### config.mk
export PLATFORM = ihp-sg13g2
export DESIGN_NAME = retire_stage_flat
export DESIGN_NICKNAME = d
export VERILOG_FILES = /design/src/rtl/retire_stage_if.sv /design/src/rtl/retire_stage.sv /design/src/flat_wrapper.sv
export SDC_FILE = /design/constraint.sdc
export NUM_CORES = 1
export LEC_CHECK = 0
export BUFFER_PORTS_ARGS = -buffer_cell sg13g2_buf_2
export CAP_MARGIN = 10
export CORE_MARGIN = 20
export CORE_UTILIZATION = 56
export CTS_CLUSTER_SIZE = 4
export DETAILED_ROUTE_END_ITERATION = 16
export PLACE_DENSITY = 0.95
export SLEW_MARGIN = 20
export SYNTH_ARGS = -nofsm -noshare
export SYNTH_HDL_FRONTEND = slang
export SYNTH_SLANG_ARGS = --single-unit
### constraint.sdc
create_clock -name clock -period 2.38 [get_ports clock]
set_input_delay 0.119 -clock clock [delete_from_list [all_inputs] [get_ports clock]]
set_output_delay 0.119 -clock clock [all_outputs]
set_load 0.01 [all_outputs]
### src/rtl/retire_stage_if.sv
// retire_stage_if
//   Bundles the ROB-to-retire packet bus with the free-list return strobes.
//   The ROB side uses the master modport; retire_stage uses the slave
//   modport.
//
//   rob_retire_valid  slot i holds a packet popped from the ROB this cycle
//   rob_packet_in     head and head+1 ROB packets
//   free_valid        registered T_old return strobes to the free list
//   free_preg         registered T_old tags
//
//   PREG_IDX_WIDTH falls back to 6 bits when the core does not define it.

`ifndef PREG_IDX_WIDTH
`define PREG_IDX_WIDTH 6
`endif

interface retire_stage_if #(
  parameter int PREG_W = `PREG_IDX_WIDTH
);

  typedef struct packed {
    logic [31:0]       PC;
    logic [31:0]       NPC;
    logic [PREG_W-1:0] T_new;
    logic [PREG_W-1:0] T_old;
    logic [31:0]       inst;
    logic              halt;
    logic              illegal;
  } rob_packet_t;

  logic [1:0]              rob_retire_valid;
  rob_packet_t [1:0]       rob_packet_in;
  logic [1:0]              free_valid;
  logic [1:0][PREG_W-1:0]  free_preg;

  modport master (
    output rob_retire_valid,
    output rob_packet_in,
    input  free_valid,
    input  free_preg
  );

  modport slave (
    input  rob_retire_valid,
    input  rob_packet_in,
    output free_valid,
    output free_preg
  );

endinterface

### src/rtl/retire_stage.sv
// retire_stage
//   Two-wide in-order commit stage. It retires up to two ROB packets per
//   cycle, updates the architectural map (ARAT), returns superseded physical
//   tags to the free list and sequences halt / illegal-instruction shutdown.
//
//   clock       core clock
//   reset       asynchronous, active-low reset
//   rob_if      slave side of retire_stage_if (ROB packets in, frees out)
//   arat_map    current architectural map, used by flush recovery
//   flush       one-cycle pulse while draining after a halt/illegal commit
//   halted      core stopped by a halt instruction
//   error       core stopped by an illegal instruction
//   retire_cnt  instructions committed in the previous cycle (0-2)
//
//   Optional feature macro RETIRE_PERF_EN adds perf_retired and perf_cycles,
//   two saturating 64-bit counters.

`ifndef PREG_IDX_WIDTH
`define PREG_IDX_WIDTH 6
`endif

module retire_stage #(
  parameter int ARCH_REGS = 32,
  parameter int PREG_W    = `PREG_IDX_WIDTH
) (
  input  logic                             clock,
  input  logic                             reset,
  retire_stage_if.slave                    rob_if,
  output logic [ARCH_REGS-1:0][PREG_W-1:0] arat_map,
  output logic                             flush,
  output logic                             halted,
  output logic                             error,
  output logic [1:0]                       retire_cnt
`ifdef RETIRE_PERF_EN
  ,
  output logic [63:0]                      perf_retired,
  output logic [63:0]                      perf_cycles
`endif
);

  typedef enum logic [1:0] {RUN, DRAIN, HALTED, ERROR} state_e;

  state_e                            state_q, state_d;
  logic [ARCH_REGS-1:0][PREG_W-1:0]  arat_q, arat_d;
  logic [1:0]                        free_valid_q, free_valid_d;
  logic [1:0][PREG_W-1:0]            free_preg_q, free_preg_d;
  logic [1:0]                        retire_cnt_q, retire_cnt_d;
  logic                              kind_illegal_q;

  logic [1:0][4:0]                   rd;
  logic [1:0]                        has_dest;
  logic [1:0]                        stops;
  logic [1:0]                        commit;
  logic                              trigger;
  logic                              trig_illegal;

  // PC, NPC and the non-rd instruction bits travel with the packet but are
  // not needed to commit it.
  logic unused_bits;
  assign unused_bits = ^{rob_if.rob_packet_in[0].PC, rob_if.rob_packet_in[0].NPC,
                         rob_if.rob_packet_in[1].PC, rob_if.rob_packet_in[1].NPC,
                         rob_if.rob_packet_in[0].inst[31:12], rob_if.rob_packet_in[0].inst[6:0],
                         rob_if.rob_packet_in[1].inst[31:12], rob_if.rob_packet_in[1].inst[6:0]};

  // Per-slot decode: a destination needs a nonzero T_new and a nonzero rd.
  always_comb begin
    for (int i = 0; i < 2; i++) begin
      rd[i]       = rob_if.rob_packet_in[i].inst[11:7];
      has_dest[i] = (rob_if.rob_packet_in[i].T_new != '0) && (rd[i] != 5'd0);
      stops[i]    = rob_if.rob_packet_in[i].halt | rob_if.rob_packet_in[i].illegal;
    end
  end

  // Commit datapath. Slot 1 is applied after slot 0 so it wins an rd
  // collision, and a stopping slot 0 discards slot 1 entirely.
  always_comb begin
    arat_d       = arat_q;
    free_valid_d = '0;
    free_preg_d  = '0;
    retire_cnt_d = '0;
    commit       = '0;
    trigger      = 1'b0;
    trig_illegal = 1'b0;
    if (state_q == RUN) begin
      commit[0] = rob_if.rob_retire_valid[0];
      commit[1] = rob_if.rob_retire_valid[1] & ~(commit[0] & stops[0]);
      for (int i = 0; i < 2; i++) begin
        if (commit[i]) begin
          if (has_dest[i]) begin
            arat_d[rd[i]]   = rob_if.rob_packet_in[i].T_new;
            free_valid_d[i] = 1'b1;
            free_preg_d[i]  = rob_if.rob_packet_in[i].T_old;
          end
          if (stops[i] && !trigger) begin
            trigger      = 1'b1;
            trig_illegal = rob_if.rob_packet_in[i].illegal;
          end
        end
      end
      retire_cnt_d = 2'(commit[0]) + 2'(commit[1]);
    end
  end

  always_ff @(posedge clock or negedge reset) begin
    if (!reset) begin
      for (int i = 0; i < ARCH_REGS; i++) begin
        arat_q[i] <= PREG_W'(i);
      end
      free_valid_q   <= '0;
      free_preg_q    <= '0;
      retire_cnt_q   <= '0;
      kind_illegal_q <= 1'b0;
    end else begin
      arat_q       <= arat_d;
      free_valid_q <= free_valid_d;
      free_preg_q  <= free_preg_d;
      retire_cnt_q <= retire_cnt_d;
      if (trigger) begin
        kind_illegal_q <= trig_illegal;
      end
    end
  end

  // FSM: state register.
  always_ff @(posedge clock or negedge reset) begin
    if (!reset) begin
      state_q <= RUN;
    end else begin
      state_q <= state_d;
    end
  end

  // FSM: next state. DRAIN lasts exactly one cycle; HALTED/ERROR absorb.
  always_comb begin
    state_d = state_q;
    case (state_q)
      RUN:     if (trigger) state_d = DRAIN;
      DRAIN:   state_d = kind_illegal_q ? ERROR : HALTED;
      default: state_d = state_q;
    endcase
  end

  // FSM: outputs. flush is simply "in DRAIN", so it is one cycle wide and
  // drops asynchronously with reset.
  always_comb begin
    flush  = (state_q == DRAIN);
    halted = (state_q == HALTED);
    error  = (state_q == ERROR);
  end

  assign arat_map          = arat_q;
  assign rob_if.free_valid = free_valid_q;
  assign rob_if.free_preg  = free_preg_q;
  assign retire_cnt        = retire_cnt_q;

`ifdef RETIRE_PERF_EN
  logic [63:0] perf_retired_q, perf_cycles_q;
  logic [64:0] retired_sum;

  // Widen by one bit so a carry out means the counter must saturate.
  assign retired_sum = {1'b0, perf_retired_q} + 65'(retire_cnt_d);

  always_ff @(posedge clock or negedge reset) begin
    if (!reset) begin
      perf_retired_q <= '0;
      perf_cycles_q  <= '0;
    end else begin
      perf_retired_q <= retired_sum[64] ? '1 : retired_sum[63:0];
      if ((state_q == RUN || state_q == DRAIN) && perf_cycles_q != '1) begin
        perf_cycles_q <= perf_cycles_q + 64'd1;
      end
    end
  end

  assign perf_retired = perf_retired_q;
  assign perf_cycles  = perf_cycles_q;
`endif

endmodule

### src/flat_wrapper.sv
// flat-port wrapper written by rule: the top's interface ports become plain ports
module retire_stage_flat 
#(
  parameter int ARCH_REGS = 32,
  parameter int PREG_W    = `PREG_IDX_WIDTH
)
  (clock, reset, arat_map, flush, halted, error, retire_cnt, rob_if_rob_retire_valid, rob_if_rob_packet_in, rob_if_free_valid, rob_if_free_preg);
  retire_stage_if #(.PREG_W(PREG_W)) rob_if_i ();
  input  logic clock;
  input  logic reset;
  output logic [ARCH_REGS-1:0][PREG_W-1:0] arat_map;
  output logic flush;
  output logic halted;
  output logic error;
  output logic [1:0] retire_cnt;
  input wire logic [$bits(rob_if_i.rob_retire_valid)-1:0] rob_if_rob_retire_valid;
  input wire logic [$bits(rob_if_i.rob_packet_in)-1:0] rob_if_rob_packet_in;
  output wire logic [$bits(rob_if_i.free_valid)-1:0] rob_if_free_valid;
  output wire logic [$bits(rob_if_i.free_preg)-1:0] rob_if_free_preg;
  assign rob_if_i.rob_retire_valid = rob_if_rob_retire_valid;
  assign rob_if_i.rob_packet_in = rob_if_rob_packet_in;
  assign rob_if_free_valid = rob_if_i.free_valid;
  assign rob_if_free_preg = rob_if_i.free_preg;
  retire_stage #(.ARCH_REGS(ARCH_REGS), .PREG_W(PREG_W)) u_core (.clock(clock), .reset(reset), .rob_if(rob_if_i), .arat_map(arat_map), .flush(flush), .halted(halted), .error(error), .retire_cnt(retire_cnt));
endmodule
==> impl_metrics.csv, run 1 <==
group,metric,value,unit
place,dpl_cell_area,22590,sq um
synth,mappedNetlistArea,20900,sq um
critical_path,worstPathCellList,"nor2_2 > inv_4 > buf_1 > nor2_1 > buf_1 > buf_1 > mux2_1 > a21o_1",
clock_network,cts.path.max_buffers,3,
die,die_width,233.2,um
timing,worstMarginPinSlew,0.5910,ns
finish,fin_nets,1839,
run_status,status,"complete, no violations",
drt,post-route-drc-count,0,
timing,finalSetupTns,0,ns
timing,fin_crit,1.788,ns
drt,ant_nets,0,
place,dp_hpwl,44670,um
timing,drv_fanout,0,
synth,netlist_top_cells_count,"dfrbpq_1, inv_1, nor3_1",
clock_network,clk_pin_slew,0.02,ns
synth,ys_ff_latch,205,
timing,rsz0062_at_grt,"no",
finish,final_layout_size_suffix_gt1_share,21.25,%
finish,area_growth,22.32,%
critical_path,slowest_stage,"nor2_1",
place,port_buffers,246,
timing,timing.hold.ws,0.04049,ns
power,vdd_drop_max,7.391,mV
finish,final_core_util,70.10,%
timing,skew,0.01055,ns
timing,relSlewSlack,76.43,%
global_routing,grt_overflow,0,
global_routing,antenna_found_initial,0,
die,taps,0,
synth,synthTopCellsByArea,"dfrbpq_1, a221oi_1, nor3_1",
critical_path,cp_max_fo,8,
clock_network,cts_sinks,205,
synth,syn_avg_cell_area,16.00,sq um
clock_network,cts_tree,"done",
synth,ys_seq_area_share,48.05,%
timing,fmax,559.2,MHz
place,dp_cells,1539,
timing,hold_viol,0,
die,start_util,57.31,%
power,p_leak,913.6,nW
clock_network,clock-root-buffer,"buf_8",
finish,finalNonFillerCells,1619,
place,gp_congestion,0.5859,
synth,synthCells,1306,
power,p_per_area,391.4,nW/um^2
drt,first_pass_iters,5,
finish,stdcell_area,25560,sq um
synth,synth.most_common_cell,"dfrbpq_1",
synth,synth_ff_type,"dfrbpq_1",
critical_path,required,2.58,ns
die,rows,50,
critical_path,critPathMostFrequentCell,"buf_1",
critical_path,start_kind,"flip-flop",
drt,vias,12070,
clock_network,htreeDepth,3,
critical_path,end_kind,"flip-flop",
critical_path,crit_type,"flip-flop to flip-flop",
synth,yosysTopAreaCell,"dfrbpq_1",
die,ioPinCount,435,
timing,finalSetupViolCount,0,
die,die_height,233.2,um
clock_network,insertion_delay,0.33,ns
drt,drt_wl_total,60680,um
finish,nFillCells,1473,
die,core-area,36470,sq um
finish,diodes,0,
flow_run,drv_cap,0,
synth,yosys_warnings,1,
global_routing,grt_pass1_vias,11160,
hold_path,worstHoldPathType,"input port to flip-flop",
clock_network,cts_buffers,61,
global_routing,grt_pass1_wl,87850,um
synth,synthDistinctLibCells,36,
drt,drt_iter0_drc,1240,
timing,drv_slew,0,
timing,fin_crit_sh,75.14,%
global_routing,grt_max_degree,9,
critical_path,worst_path_largest_cell_delay,0.35,ns
global_routing,track_usage,14.23,%
clock_network,cts_setup_buffers,0,
drt,wl_per_cell,37.48,um
synth,synth.top_cell.area_share,48.05,%
drt,viasPerCell,7.456,
critical_path,arrival,1.99,ns
die,dieArea,54380,sq um
==> state kept, by name (all words and copies together) (netlist names) <==
signal / flops
u_core.state_q: 2
u_core.rob_if.free_preg: 12
u_core.arat_map: 186
u_core.kind_illegal_q: 1
u_core.rob_if.free_valid: 2
u_core.retire_cnt: 2
==> power breakdown <==
part / total, mW / switching, mW / internal (mW)
combinational: 0.396 / 0.256 / 0.140
clock: 5.06 / 1.39 / 3.66
sequential: 4.55 / 0.0360 / 4.52
total: 10.0 / 1.69 / 8.32
==> cells by family (layout without fill, tap and decap cells) <==
| family | count (synthesis) | after routing | synth area share (%) |
|---|---|---|---|
| buffers and inverters | 362 | 670 | 13.12 |
| other | 1 | 6 | 0.03473 |
| flip-flops | 205 | 205 | 48.05 |
| multiplexers | 44 | 44 | 3.820 |
| AO/OA/AOI/OAI | 241 | 241 | 14.62 |
| AND/OR/NAND/NOR | 453 | 453 | 20.35 |
==> layer usage <==
metal | wire length (um) | part of all wire (%) | vias to the layer above | track usage (%)
Metal5 | 469 | 0.77 | - | 0.1334
Metal4 | 8170 | 13 | 69 | 2.762
Metal3 | 25490 | 42 | 1109 | 20.97
Metal2 | 26550 | 44 | 5630 | 34.88
Metal1 | - | - | 5264 | -
==> worst max-delay path: cells and delay by family, from the launching register on <==
family	cells	cell delay, ns
compound gates	1	0.09
buf+inv	4	0.69
flops	1	0.24
mux	1	0.15
simple gates	2	0.48
==> layout make-up <==
class | instances | area [sq um] | area share (%)
flip-flops and latches | 205 | 10040 | 39.28
clock buffers | 65 | 2752 | 10.77
inverters | 197 | 1078 | 4.216
repair buffers | 406 | 3527 | 13.80
tie cells | 6 | 43.55 | 0.1703
clock inverters | 2 | 12.70 | 0.04968
multi-input cells | 738 | 8109 | 31.72
==> metrics by stage <==
| stage | total power, mW | worst slack, ns |
|---|---|---|
| floorplan | 4.753 | 1.117 |
| global placement | 4.933 | 0.5329 |
| detailed placement | 4.946 | 0.4830 |
| CTS | 9.957 | 0.7099 |
| global route | 10.16 | 0.5970 |
| finish | 10.01 | 0.5917 |
==> what timing repair did <==
action,CTS,global route
gates resized for setup,0,0
endpoints found under the hold margin,12,1
endpoints found under the setup margin,0,0
hold buffers,12,1
==> path summary, 6_finish.rpt <==
kind / from / endpoint / slack [ns] / cells after the start
worst max register to register: u_core.state_q[0] / u_core.arat_map[102] / 0.59 / 8
worst min register to register: u_core.arat_map[49] / u_core.arat_map[49] / 0.29 / 2
min in group asynchronous: reset / u_core.arat_map[20] / 0.15 / 2
worst max-delay path: u_core.state_q[0] / u_core.arat_map[102] / 0.59 / 8
worst min-delay path: rob_if_rob_packet_in[0] / u_core.kind_illegal_q / 0.04 / 3
max in group asynchronous: reset / u_core.arat_map[104] / 1.46 / 5
==> cell usage in the layout, fill, tap and decap left out, drive strengths merged, types with 13 or more instances in the layout <==
cell type	synthesis	layout
nor2b	13	13
nand3	42	42
nor2	56	56
buf	165	458
a21oi	26	26
a221oi	109	109
dfrbpq	205	205
mux2	44	44
a22oi	40	40
dlygate4sd3	0	13
and2	45	45
a21o	52	52
o21ai	14	14
nor3	122	122
nand2	77	77
nor4	28	28
inv	197	199
(Power assumes the default switching activity.)
==> inputs of run 2 (changes only) <==
- CORE_UTILIZATION: 56 -> 52
- PLACE_DENSITY: 0.95 -> 0.93
- clock period: 2.38 -> 1.7 ns (I/O delays scaled with it)
==> run 2 against run 1 <==
  * Register-to-register slack worse by 0.48 ns
  * Design area is 2.8% higher
  * Worst setup slack lost 0.48 ns
  * Sequential power rose by 40%
  * Wire length up 3.7%
  * Clock-buffer cell count is the same
  * Global-route usage down 0.23 points
  * Critical path type unchanged
  * Largest cell class unchanged
==> impl_metrics.csv, run 2 (synthesized netlist as in run 1, its figures left out) <==
group,metric,value,unit
flow_run,drv_cap,0,
timing,drv_slew,0,
clock_network,cts_sinks,205,
critical_path,worstPathCellList,"nor2_2 > inv_4 > buf_1 > nor2_1 > and2_1 > a22oi_1 > a221oi_1",
drt,wirelength_metal2,27370,um
die,core-area,39340,sq um
global_routing,grt_max_degree,9,
place,dp_cells,1593,
place,post-place-ws,0.07021,ns
place,gp_congestion,0.5762,
critical_path,required,1.85,ns
timing,fmax,628.1,MHz
critical_path,crit_type,"flip-flop to flip-flop",
place,dpl_cell_area,23250,sq um
timing,worstMarginPinSlew,0.4078,ns
timing,drv_fanout,0,
finish,final_common_cell,"buf_2",
timing,rsz0062_at_grt,"no",
global_routing,track_usage,14.00,%
place,port_buffers,246,
drt,wl_metal4,8212,um
hold_path,worstHoldPathType,"input port to flip-flop",
finish,diodes,0,
timing,fin_crit_sh,93.65,%
die,taps,0,
critical_path,crit_buf_inv,2,
die,dieArea,57830,sq um
finish,final_layout_size_suffix_gt1_share,23.00,%
clock_network,cts_tree,"done",
finish,finalNonFillerCells,1678,
drt,post-route-drc-count,0,
power,p_leak,1045,nW
drt,ant_nets,0,
drt,first_pass_iters,5,
die,ioPinCount,435,
critical_path,worst_path_largest_cell_delay,0.28,ns
finish,mostFrequentLayoutCells,"buf_2, dfrbpq_1, inv_1",
clock_network,clock-root-buffer,"buf_8",
clock_network,clk_pin_slew,0.02,ns
power,p_per_area,534.3,nW/um^2
clock_network,htreeDepth,3,
die,die_height,240.5,um
clock_network,cts_buffers,61,
finish,fin_nets,1898,
timing,worst_slack,0.1080,ns
finish,area_growth,25.76,%
global_routing,antenna_found_initial,0,
drt,metal3_length,26910,um
critical_path,cpLargestDelayFamily,"compound AO/OA/AOI/OAI gates",
critical_path,arrival,1.74,ns
die,start_util,53.12,%
finish,nFillCells,1735,
critical_path,start_kind,"flip-flop",
die,rows,52,
critical_path,end_kind,"flip-flop",
drt,wl_per_cell,37.51,um
timing,finalSetupViolCount,0,
run_status,status,"complete, no violations",
timing,skew,0.009123,ns
critical_path,cp_max_fo,7,
timing,timing.hold.ws,0.02738,ns
drt,drt_wl_total,62950,um
critical_path,slowest_stage,"a221oi_1",
clock_network,insertion_delay,0.33,ns
drt,drt_iter0_drc,1428,
drt,viasPerCell,7.377,
clock_network,cts.path.max_buffers,3,
global_routing,grt_pass1_vias,11690,
finish,largest_reg_flops,186,
timing,finalSetupTns,0,ns
global_routing,grt_pass1_wl,92170,um
finish,stdcell_area,26280,sq um
power,vdd_drop_max,13.14,mV
drt,vias,12380,
timing,hold_viol,0,
global_routing,grt_overflow,0,
timing,relSlewSlack,83.74,%
place,dp_hpwl,46800,um
die,die_width,240.5,um
timing,fin_crit,1.592,ns
[run 2: cell types whose count changed in the layout (fill, tap and decap cells not counted), sizes merged]
| cell | change |
|---|---|
| dlygate4sd3 | +1 |
| buf | +58 |
[run 2: cell type report]
type / count / area [sq um] / share of cell area [%]
Clock buffer: 65 / 2752 / 10.47
Inverter: 197 / 1078 / 4.100
Tie cell: 6 / 43.55 / 0.1657
Clock inverter: 2 / 12.70 / 0.04832
Sequential cell: 205 / 10040 / 38.21
Timing Repair Buffer: 465 / 4242 / 16.14
Multi-Input combinational cell: 738 / 8112 / 30.86
[run 2: worst register-to-register path: stages, from the launching register on]
cell and delay, ns:
dfrbpq_1 0.25, nor2_2 0.17, inv_4 0.07, buf_1 0.14, nor2_1 0.09, and2_1 0.19, a22oi_1 0.23, a221oi_1 0.28
[run 2: report_power, final]
part / total (mW) / switching, mW / internal (mW)
sequential: 6.38 / 0.0517 / 6.32
combinational: 0.575 / 0.368 / 0.207
clock: 7.09 / 1.97 / 5.12
[run 2: through the flow]
step | util (%) | total power [mW]
detailed placement | 59.09 | 6.945
finish | 66.81 | 14.04
global route | 66.81 | 14.26
global placement | 59.09 | 6.922
CTS | 66.69 | 13.97
floorplan | - | 6.655
[run 2: repair_timing]
item	4_1_cts	5_1_grt
setup endpoints to repair	0	13
endpoints found under the hold margin	13	0
setup buffers	0	4
hold buffers	14	0
resized for setup	0	2
[run 2: path summary, 6_finish.rpt]
path	start	to	slack (ns)	depth (start not counted)
min in group asynchronous	reset	u_core.arat_map[83]	0.07	1
worst max register to register	u_core.state_q[0]	u_core.arat_map[96]	0.11	7
worst min register to register	u_core.arat_map[49]	u_core.arat_map[49]	0.29	2
worst min-delay path	rob_if_rob_retire_valid[1]	u_core.retire_cnt[0]	0.03	3
worst max-delay path	u_core.state_q[0]	u_core.arat_map[96]	0.11	7
max in group asynchronous	reset	u_core.arat_map[146]	0.94	4
[run 2: layer usage]
metal   global-route usage, %  vias up  share of wire (%)
Metal1                      -     5398                  -
Metal2                  33.77     5747                 43
Metal3                  21.18     1184                 43
Metal4                  2.558       50                 13
Metal5                 0.1311        -               0.72
